### config.mk
export PLATFORM = ihp-sg13g2
export DESIGN_NAME = serial_cmp_ctrl
export DESIGN_NICKNAME = d
export VERILOG_FILES = /design/src/rtl/serial_cmp_ctrl.sv
export SDC_FILE = /design/constraint.sdc
export NUM_CORES = 1
export LEC_CHECK = 0
export BUFFER_PORTS_ARGS = -buffer_cell sg13g2_buf_4
export CORE_AREA = 25 25 88 91
export DETAILED_ROUTE_END_ITERATION = 10
export DIE_AREA = 0 0 113 116
export GPL_TIMING_DRIVEN = 1
export MAX_ROUTING_LAYER = Metal4
export SYNTH_ARGS = -nofsm -noshare
export SYNTH_HDL_FRONTEND = slang
export SYNTH_SLANG_ARGS = --single-unit
### constraint.sdc
create_clock -name clk -period 1.8 [get_ports clk]
set_input_delay 0.09 -clock clk [delete_from_list [all_inputs] [get_ports clk]]
set_output_delay 0.09 -clock clk [all_outputs]
set_load 0.01 [all_outputs]
### src/rtl/serial_cmp_ctrl.sv
// Serial magnitude comparator: streams 3-bit chunk pairs LSB first, reports A<B / A==B / A>B.
// Optional macro SERIAL_CMP_CHUNK_COUNT_EN adds the res_count output.
module serial_cmp_ctrl #(
    parameter int MAX_CHUNKS = 8,
    localparam int CW = $clog2(MAX_CHUNKS + 1)
) (
    input  logic       clk,
    input  logic       rst,
    input  logic       in_valid,
    output logic       in_ready,
    input  logic       in_first,
    input  logic       in_last,
    input  logic [2:0] a_chunk,
    input  logic [2:0] b_chunk,
    output logic       res_lt,
    output logic       res_eq,
    output logic       res_gt,
    output logic       res_valid,
    output logic       err
`ifdef SERIAL_CMP_CHUNK_COUNT_EN
    ,
    output logic [CW-1:0] res_count
`endif
);

    typedef enum logic [1:0] {IDLE, RUN, DONE} state_t;

    localparam logic [2:0]    CASC_EQ = 3'b010;
    localparam logic [CW-1:0] CNT_MAX = CW'(MAX_CHUNKS);
    localparam logic [CW-1:0] CNT_ONE = CW'(1);

    state_t        state_q, state_d;
    logic [2:0]    casc_q, casc_d;
    logic [CW-1:0] cnt_q, cnt_d;
    logic [2:0]    res_q, res_d;
    logic [CW-1:0] rcnt_q, rcnt_d;
    logic          rv_q, rv_d;
    logic          err_q, err_d;
    logic          accept;

    // Cascade is {l,e,g}; a strictly differing chunk overrides all lower-chunk history.
    function automatic logic [2:0] cascade(input logic [2:0] prev,
                                           input logic [2:0] a,
                                           input logic [2:0] b);
        if (a > b)      return 3'b001;
        else if (a < b) return 3'b100;
        else            return prev;
    endfunction

    assign in_ready = (state_q != DONE);
    assign accept   = in_valid && in_ready;

    always_comb begin
        state_d = state_q;
        casc_d  = casc_q;
        cnt_d   = cnt_q;
        res_d   = res_q;
        rcnt_d  = rcnt_q;
        rv_d    = 1'b0;
        err_d   = 1'b0;
        case (state_q)
            IDLE, RUN: begin
                if (accept) begin
                    if (in_first) begin
                        casc_d  = cascade(CASC_EQ, a_chunk, b_chunk);
                        cnt_d   = CNT_ONE;
                        state_d = in_last ? DONE : RUN;
                    end else if (state_q == IDLE) begin
                        err_d = 1'b1;
                    end else if (cnt_q == CNT_MAX) begin
                        err_d   = 1'b1;
                        state_d = IDLE;
                    end else begin
                        casc_d  = cascade(casc_q, a_chunk, b_chunk);
                        cnt_d   = cnt_q + CNT_ONE;
                        state_d = in_last ? DONE : RUN;
                    end
                    if (state_d == DONE) begin
                        res_d  = casc_d;
                        rcnt_d = cnt_d;
                        rv_d   = 1'b1;
                    end
                end
            end
            DONE:    state_d = IDLE;
            default: state_d = IDLE;
        endcase
    end

    always_ff @(posedge clk) begin
        if (rst) begin
            state_q <= IDLE;
            casc_q  <= CASC_EQ;
            cnt_q   <= '0;
            res_q   <= CASC_EQ;
            rcnt_q  <= '0;
            rv_q    <= 1'b0;
            err_q   <= 1'b0;
        end else begin
            state_q <= state_d;
            casc_q  <= casc_d;
            cnt_q   <= cnt_d;
            res_q   <= res_d;
            rcnt_q  <= rcnt_d;
            rv_q    <= rv_d;
            err_q   <= err_d;
        end
    end

    assign res_lt    = res_q[2];
    assign res_eq    = res_q[1];
    assign res_gt    = res_q[0];
    assign res_valid = rv_q;
    assign err       = err_q;

`ifdef SERIAL_CMP_CHUNK_COUNT_EN
    assign res_count = rcnt_q;
`else
    logic unused_rcnt;
    assign unused_rcnt = ^rcnt_q;
`endif

endmodule
==> results of run 1 <==
synthesized netlist by cell type:
master,n,area (µm²)
nor2_1,14,101.6
inv_4,1,10.89
and2_1,1,9.072
or3_1,1,12.70
nor4_1,1,10.89
mux2_1,1,18.14
inv_1,4,21.77
nor2_2,2,21.77
a22oi_1,3,32.55
tiehi,1,7.258
or2_2,1,10.89
nand4_1,2,21.77
dfrbpq_1,14,685.8
nand2b_1,6,54.43
buf_8,1,23.59
o21ai_1,6,54.43
nand2b_2,1,14.52
nand3b_1,1,12.70
nand2_1,3,21.77
nor2b_1,1,9.072
nor2b_2,1,12.70
or2_1,2,18.14
nor3_1,8,72.58
xnor2_1,2,29.03
nand3_1,2,18.14
buf_1,1,7.258
a21oi_1,11,99.79
critical path, stage by stage (launching register included):
cell and delay (ps):
dfrbpq_1 220, nor2b_2 120, a21oi_1 70, o21ai_1 270, mux2_1 220, or2_1 100
cell type report:
type / instances / area (µm²)
sequential: 14 / 685.8
timing repair buffer: 18 / 246.8
fill: 256 / 2259
clock buffer: 3 / 27.22
multi-input combinational: 70 / 656.8
tie: 14 / 101.6
inverter: 5 / 32.66
power breakdown:
part           internal (mW)  total, mW  switching, mW
clock                 0.0336     0.0910         0.0574
combinational         0.0344     0.0718         0.0373
sequential             0.427      0.431        0.00466
logic make-up (layout without fill, tap and decap cells):
kind of cell / after synthesis / count (layout) / share of synthesized area (%)
DFF: 14 / 14 / 48.53
and+or+nand+nor: 47 / 47 / 29.91
buffers and inverters: 7 / 26 / 4.493
AOI/OAI and AO/OA: 20 / 20 / 13.22
muxes: 1 / 1 / 1.284
other: 1 / 14 / 0.5135
xor gates and xnor gates: 2 / 2 / 2.054
how the worst max path moves through the flow:
stage / from / end / depth (start not counted)
after floorplan: cnt_q[3]$_SDFFE_PP0P_ / res_q[1]$_SDFFE_PP1P_ / 5
after detailed placement: cnt_q[3]$_SDFFE_PP0P_ / res_q[1]$_SDFFE_PP1P_ / 5
after global routing: cnt_q[3]$_SDFFE_PP0P_ / res_q[1]$_SDFFE_PP1P_ / 5
final: cnt_q[3]$_SDFFE_PP0P_ / res_q[1]$_SDFFE_PP1P_ / 5
after CTS: cnt_q[3]$_SDFFE_PP0P_ / res_q[1]$_SDFFE_PP1P_ / 5
after global placement: cnt_q[3]$_SDFFE_PP0P_ / res_q[1]$_SDFFE_PP1P_ / 5
registers in the layout (all words and copies together) (netlist names):
| register | flops |
|---|---|
| err | 1 |
| state_q | 2 |
| res_q | 3 |
| cnt_q | 4 |
| res_valid | 1 |
| casc_q | 3 |
stage by stage:
stage,setup WS (ps),instances
floorplan,814.1,105
global placement,760.2,121
detailed placement,715.9,121
CTS,675.6,124
global route,605.2,124
finish,691.0,124
per-layer routing:
layer	global-route usage (%)	vias up	wire length, µm
Metal1	-	377	-
Metal3	3.919	17	958
Metal4	0	0	50
Metal2	7.771	279	1576
Metal5	-	-	0
==> impl_metrics.csv, run 1 <==
group,metric,value,unit
run_status,status,"completed",
synthesis,syn-cell-area,1413,µm²
cts,holdBufCountCts,0,
global_routing,grt_max_degree,9,
floorplan,core-area,4010,µm²
cells_and_area,area_growth,23.88,%
floorplan,die_width,113,µm
cts,clk_latency,170,ps
timing,fin_skew,3.983,ps
placement,dp_hpwl,2.104,mm
setup_path,reg2reg_from,"cnt_q[3]$_SDFFE_PP0P_",
setup_path,cp.required,1860,ps
timing,setup_violations,0,
cells_and_area,num-nets-final,137,
floorplan,io-pin-count,17,
cts,clk_transition_reported_paths,70,ps
placement,port_buffers,16,
timing,setup_tns,0,ps
placement,post_dp_cell_area,1724,µm²
hold_path,hold_depth,2,
global_routing,overflow,0,
timing,rsz0062_at_grt,"no",
synthesis,synth_cell_type_count,27,
detailed_routing,num_vias,673,
timing,fin_crit_sh,61.61,%
timing,fmax,0.9017,GHz
floorplan,tap_cells,0,
floorplan,initial_core_util,35.25,%
hold_path,hold_path_class,"primary input to flop",
detailed_routing,route.detailed.drc,0,
cts,clkSinkCount,14,
setup_path,r2r.worst_path.cells,5,
setup_path,critPathArrivalTime,1170,ps
timing,relSlewSlack,87.63,%
setup_path,r2r_slack,690,ps
global_routing,antenna_found_initial,0,
cts,htree_levels,1,
synthesis,synth_cells,92,
cells_and_area,drive_above_1_share,20.16,%
detailed_routing,routedWlPerCell,20.85,µm
synthesis,yosysSeqAreaShare,48.53,%
cts,cts_resized,0,
global_routing,grt_usage,3.898,%
timing,drv_fanout,0,
cells_and_area,mostFrequentLayoutCell,"buf_4",
timing,hold_violations,0,
cells_and_area,final_area,1751,µm²
flow_run,drv_cap,0,
global_routing,grt_pass1_vias,682,
power,ir_drop,2.962,mV
synthesis,synth_warnings,1,
global_routing,grt_pass1_wl,4.082,mm
floorplan,die_y,116,µm
power,power_leakage,149.0,nW
power,power_density,339.4,nW/µm²
hold_path,min_to,"res_q[2]$_SDFFE_PP0P_",
setup_path,crit_fanout,7,
detailed_routing,ant_nets,0,
cts,cts_tree,"built",
floorplan,dieArea,13110,µm²
hold_path,holdCritStartpoint,"rst",
timing,drv_slew,0,
cells_and_area,antennaDiodeCount,0,
cells_and_area,final_util,43.67,%
detailed_routing,drt_pass1_iterations,4,
setup_path,startpoint_type,"flop",
cts,postCtsSetupBuffers,0,
timing,whs,61.35,ps
cells_and_area,final_cell_mix,"16 x buf_4, 14 x nor2_1, 14 x dfrbpq_1, 14 x tiehi, 11 x a21oi_1",
detailed_routing,finalWirelength,2.585,mm
cts,root_buffer,"buf_2",
cts,clockBufferDepth,2,
floorplan,rows,17,
placement,globalplace.congestion,0.5952,
synthesis,ys_ff_latch,14,
detailed_routing,drt_iter0_markers,53,
detailed_routing,viasPerCell,5.427,
setup_path,r2r_end,"res_q[1]$_SDFFE_PP1P_",
timing,fin_crit,1109,ps
synthesis,synth_area_per_cell,15.36,µm²
timing,worst_slew_pin_slew,310.1,ps
setup_path,critPathKind,"flop to flop",
power,finalPower,0.5942,mW
cts,numCtsBuffers,3,
setup_path,endpoint_kind,"flop",
Power figures use the tool's default switching activity.
==> inputs of run 2 (changes only) <==
clock period = 1 ns   (was 1.8 ns; I/O delays follow)
==> run 2 against run 1 <==
  * The flow now finishes with violations (setup timing)
  * Maximum frequency grew 9.7%
  * Via count grew 8.5%
  * Utilization grew 2.6 points
  * Total power grew 84%
  * Non-clock buffer count grew 11
  * Clock power grew 88%
  * Die area is the same
  * Combinational power grew 100%
  * First-iteration DRC count grew 5.7%
  * Global-route usage grew 0.086 points
  * Largest cell class unchanged
  * Highest routed layer unchanged
==> impl_metrics.csv, run 2 (synthesis gave the netlist of run 1 again) <==
group,metric,value,unit
run_status,violations,"setup timing",
power,combPwrFrac,13.2,%
cts,clk_transition_reported_paths,80,ps
detailed_routing,metal3_length,994,µm
placement,globalplace.congestion,0.5950,
detailed_routing,drt_iter0_markers,56,
flow_run,drv_cap,0,
global_routing,antenna_found_initial,0,
detailed_routing,wl_metal2,1.676,mm
floorplan,die_width,113,µm
floorplan,core-area,4010,µm²
timing,fin_crit_sh,101.0,%
power,ir_drop,3.481,mV
detailed_routing,viasPerCell,5.407,
timing,drv_fanout,0,
power,clockPowerShare,15.6,%
cts,htree_levels,1,
placement,dp_hpwl,2.164,mm
timing,setup_tns,-10.47,ps
run_status,status,"complete, but fails checks",
timing,fin_skew,6.694,ps
detailed_routing,num_vias,730,
timing,rsz0062_at_grt,"yes",
cells_and_area,mostFrequentLayoutCell,"buf_4",
cells_and_area,fillerInstances,236,
floorplan,dieArea,13110,µm²
cts,numCtsBuffers,3,
timing,worst_slew_pin_slew,240.2,ps
hold_path,hold_path_class,"primary input to flop",
timing,drv_slew,0,
timing,whs,24.84,ps
floorplan,die_y,116,µm
power,power_density,588.8,nW/µm²
global_routing,grt_pass1_wl,4.219,mm
detailed_routing,wl_metal4,108,µm
cells_and_area,multi_input_area,671.3,µm²
detailed_routing,drt_pass1_iterations,4,
floorplan,rows,17,
cts,clockBufferDepth,2,
setup_path,cp.required,1060,ps
timing,hold_violations,0,
setup_path,endpoint_kind,"flop",
detailed_routing,finalWirelength,2.779,mm
power,swShare,17.67,%
cells_and_area,area_growth,31.19,%
cells_and_area,regMostFlops,"cnt_q",
setup_path,critPathArrivalTime,1070,ps
cells_and_area,num-nets-final,148,
cells_and_area,drive_above_1_share,24.44,%
global_routing,grt_usage,3.985,%
cells_and_area,final_area,1854,µm²
timing,fmax,0.9896,GHz
placement,post_dp_cell_area,1760,µm²
floorplan,io-pin-count,17,
floorplan,initial_core_util,35.25,%
cells_and_area,reg.largest.list,"cnt_q x4, casc_q x3, res_q x3",
placement,port_buffers,16,
setup_path,startpoint_type,"flop",
global_routing,grt_max_degree,9,
cts,holdBufCountCts,0,
power,internal_power,0.8988,mW
power,finalPower,1.092,mW
cts,root_buffer,"buf_2",
detailed_routing,routedWlPerCell,20.59,µm
timing,relSlewSlack,90.42,%
detailed_routing,route.detailed.drc,0,
timing,setup_ws,-10.47,ps
cts,cts_tree,"built",
global_routing,grt_pass1_vias,689,
power,power_leakage,145.7,nW
cells_and_area,seq_area,691.3,µm²
setup_path,crit_fanout,3,
floorplan,tap_cells,0,
cts,clkSinkCount,14,
cells_and_area,final_cell_mix,"16 x buf_4, 14 x tiehi, 13 x nor2_1",
global_routing,overflow,0,
timing,setup_violations,1,
power,seq_power_share,71.2,%
timing,fin_crit,1010,ps
cells_and_area,antennaDiodeCount,0,
cells_and_area,largest_reg_flops,4,
detailed_routing,ant_nets,0,
cts,clk_latency,180,ps
power,power.switching,0.1929,mW
setup_path,critPathKind,"flop to flop",
run 2: area by class of cell:
class / count / area share (%)
clock buffers: 3 / 1.468
inverters: 5 / 1.761
multi-input cells: 70 / 36.20
flip-flops and latches: 14 / 37.28
tie cells: 14 / 5.479
repair buffers: 29 / 17.81
run 2: power by group through the flow:
stage / combinational (mW) / sequential [mW] / clock, mW
2_1_floorplan: 0.0776 / 0.791 / 0
3_3_place_gp: 0.130 / 0.792 / 0
3_5_place_dp: 0.132 / 0.792 / 0
4_1_cts: 0.136 / 0.776 / 0.176
5_1_grt: 0.160 / 0.776 / 0.196
6_report: 0.144 / 0.777 / 0.171
run 2: final timing paths:
kind / startpoint / endpoint / slack, ps / depth (start not counted)
setup / recovery: cnt_q[3]$_SDFFE_PP0P_ / res_q[0]$_SDFFE_PP0P_ / -10 / 7
hold / removal: rst / state_q[1]$_SDFFE_PP0P_ / 20 / 2
setup reg to reg: cnt_q[3]$_SDFFE_PP0P_ / res_q[0]$_SDFFE_PP0P_ / -10 / 7
hold reg to reg: res_q[2]$_SDFFE_PP0P_ / res_q[2]$_SDFFE_PP0P_ / 310 / 2
run 2: critical path: stages (launching register included):
cell,delay (ps)
dfrbpq_2,210
nor2b_2,120
a22oi_1,80
buf_2,100
o21ai_1,130
nor2_2,80
nor3_1,110
nor3_1,60
run 2: metal layers:
metal	up-vias	track usage [%]	part of all wire (%)
Metal5	-	-	0
Metal4	0	0	3.9
Metal3	19	3.947	36
Metal1	399	-	-
Metal2	312	8.017	60
run 2: stage by stage:
step | instances | setup WS (ps) | utilization [%]
after floorplan | 105 | 14.08 | -
after global placement | 126 | 64.57 | 43.89
after detailed placement | 126 | 12.01 | 43.89
after CTS | 134 | 13.69 | 45.61
after global routing | 135 | -67.37 | 46.24
final | 135 | -10.47 | 46.24
run 2: what timing repair did:
item | in CTS | in global routing
setup buffers | 5 | 2
gates resized for setup | 3 | 5
endpoints found under the setup margin | 1 | 7
pin swaps | 2 | 2
==> inputs of run 3 (changes only) <==
==> constraint.sdc (replaced) <==
create_clock -name clk -period 1 [get_ports clk]
set_input_delay 0.2 -clock clk [delete_from_list [all_inputs] [get_ports clk]]
set_output_delay 0.2 -clock clk [all_outputs]
set_load 0.01 [all_outputs]
==> run 3 against run 2 <==
  * The flow now finishes without violations
  * Total power down 0.39%
  * Non-clock buffer count unchanged
  * Critical path depth decreased by 1
  * Setup slack improved by 30 ps
==> impl_metrics.csv, run 3 (synthesis gave the netlist of run 1 again) <==
group,metric,value,unit
cells_and_area,final_util,46.56,%
setup_path,path_cells,"nor2b_2, a21oi_2, o21ai_1, buf_1, mux2_1, or2_1",
placement,globalplace.congestion,0.5954,
timing,fmax,1.020,GHz
cells_and_area,largest_reg_flops,4,
hold_path,hold_path_class,"primary input to flop",
setup_path,max_stage_delay,210,ps
cells_and_area,regMostFlops,"cnt_q",
hold_path,min_to,"res_q[2]$_SDFFE_PP0P_",
placement,port_buffers,16,
cells_and_area,num-nets-final,148,
timing,worst_slew_pin_slew,194.1,ps
detailed_routing,viasPerCell,5.185,
cts,holdBufCountCts,0,
timing,fin_skew,7.010,ps
setup_path,crit_slowest_cell,"dfrbpq_2",
global_routing,grt_usage,3.888,%
detailed_routing,drt_iter0_markers,50,
cts,clk_transition_reported_paths,80,ps
power,clockPowerShare,15.2,%
setup_path,startpoint_type,"flop",
power,power_density,582.5,nW/µm²
detailed_routing,ant_nets,0,
detailed_routing,finalWirelength,2.632,mm
global_routing,antenna_found_initial,0,
floorplan,dieArea,13110,µm²
setup_path,r2r_end,"res_q[1]$_SDFFE_PP1P_",
timing,drv_slew,0,
setup_path,critical_path_buf_inv_count,1,
hold_path,holdCritStartpoint,"rst",
power,seq_power_share,71.5,%
timing,hold_violations,0,
cells_and_area,area_growth,32.09,%
setup_path,crit_fanout,3,
timing,setup_violations,0,
floorplan,rows,17,
cells_and_area,mostFrequentLayoutCell,"buf_4",
global_routing,grt_max_degree,9,
power,ir_drop,3.999,mV
power,power_leakage,143.6,nW
detailed_routing,route.detailed.drc,0,
hold_path,hold_depth,2,
setup_path,r2r_slack,20,ps
detailed_routing,wl_metal4,26,µm
placement,place_inst,130,
power,combPwrFrac,13.3,%
floorplan,initial_core_util,35.25,%
detailed_routing,wl_metal2,1.613,mm
cts,numCtsBuffers,3,
cells_and_area,reg.largest.list,"cnt_q x4, casc_q x3, res_q x3",
detailed_routing,routedWlPerCell,19.50,µm
floorplan,core-area,4010,µm²
cts,clk_latency,170,ps
cts,root_buffer,"buf_2",
power,power.switching,0.1862,mW
timing,setup_ws,19.39,ps
power,internal_power,0.9012,mW
setup_path,critPathArrivalTime,1050,ps
detailed_routing,drt_pass1_iterations,4,
power,swShare,17.12,%
floorplan,io-pin-count,17,
cts,clockBufferDepth,2,
global_routing,overflow,0,
setup_path,crit_family,"simple AND/OR/NAND/NOR gates",
setup_path,reg2reg_from,"cnt_q[3]$_SDFFE_PP0P_",
timing,rsz0062_at_grt,"yes",
placement,post_dp_cell_area,1791,µm²
cells_and_area,drive_above_1_share,26.67,%
timing,drv_fanout,0,
run_status,status,"completed",
setup_path,cp.required,1070,ps
placement,place_ws,-44.88,ps
cells_and_area,antennaDiodeCount,0,
detailed_routing,num_vias,700,
cts,htree_levels,1,
placement,dp_hpwl,2.177,mm
setup_path,endpoint_kind,"flop",
timing,fin_crit_sh,98.06,%
cts,clkSinkCount,14,
floorplan,die_y,116,µm
setup_path,critPathKind,"flop to flop",
cells_and_area,layout.cells.non_filler,135,
detailed_routing,metal3_length,991,µm
timing,whs,182.8,ps
floorplan,die_width,113,µm
cts,cts_tree,"built",
flow_run,drv_cap,0,
cells_and_area,final_area,1867,µm²
global_routing,grt_pass1_wl,4.089,mm
timing,fin_crit,980.6,ps
floorplan,tap_cells,0,
global_routing,grt_pass1_vias,700,
cells_and_area,final_cell_mix,"16 x buf_4, 14 x tiehi, 13 x nor2_1",
timing,relSlewSlack,92.26,%
setup_path,r2r.worst_path.cells,6,
## run 3: changes by cell type in the layout (fill, tap and decap cells not counted)
cell     delta
buf_1       -1
nor3_2      +1
nor2b_2     +1
nor2b_1     -1
nor3_1      -1
buf_2       +1
## run 3: per-stage QoR
stage | setup TNS [ps] | total power, mW
CTS | 0 | 1.085
global placement | -79.12 | 0.9260
detailed placement | -151.5 | 0.9281
finish | 0 | 1.088
floorplan | 0 | 0.8691
global route | -74.01 | 1.133
## run 3: routing by layer
metal | GRT usage [%] | part of all wire (%) | vias to the layer above
Metal1 | - | - | 398
Metal2 | 7.454 | 61 | 294
Metal3 | 4.143 | 38 | 8
Metal4 | 0 | 0.99 | 0
Metal5 | - | 0 | -
## run 3: how the worst max path moves through the flow
stage,from,endpoint,depth (start not counted)
floorplan,cnt_q[3]$_SDFFE_PP0P_,res_q[1]$_SDFFE_PP1P_,5
finish,cnt_q[3]$_SDFFE_PP0P_,res_q[1]$_SDFFE_PP1P_,6
detailed placement,b_chunk[2],casc_q[0]$_SDFFE_PP0P_,7
global route,cnt_q[3]$_SDFFE_PP0P_,res_q[1]$_SDFFE_PP1P_,6
CTS,cnt_q[3]$_SDFFE_PP0P_,res_q[0]$_SDFFE_PP0P_,6
global placement,b_chunk[2],casc_q[0]$_SDFFE_PP0P_,7
## run 3: power groups by stage
| stage | Sequential, mW | Combinational, mW | Clock, mW |
|---|---|---|---|
| after floorplan | 0.791 | 0.0776 | 0 |
| after global placement | 0.792 | 0.134 | 0 |
| after detailed placement | 0.792 | 0.136 | 0 |
| after CTS | 0.776 | 0.137 | 0.172 |
| after global routing | 0.777 | 0.161 | 0.195 |
| final | 0.778 | 0.144 | 0.166 |
## run 3: cell type report
class / instances / area [µm²]
tie: 14 / 101.6
inverter: 5 / 32.66
fill: 247 / 2143
timing repair buffer: 29 / 332.0
multi-input combinational: 70 / 682.2
clock buffer: 3 / 27.22
sequential: 14 / 691.3
## run 3: timing repair
action	in CTS	in global routing
resized for setup	1	9
setup buffers	1	1
pin swaps	1	4
setup endpoints to repair	2	5
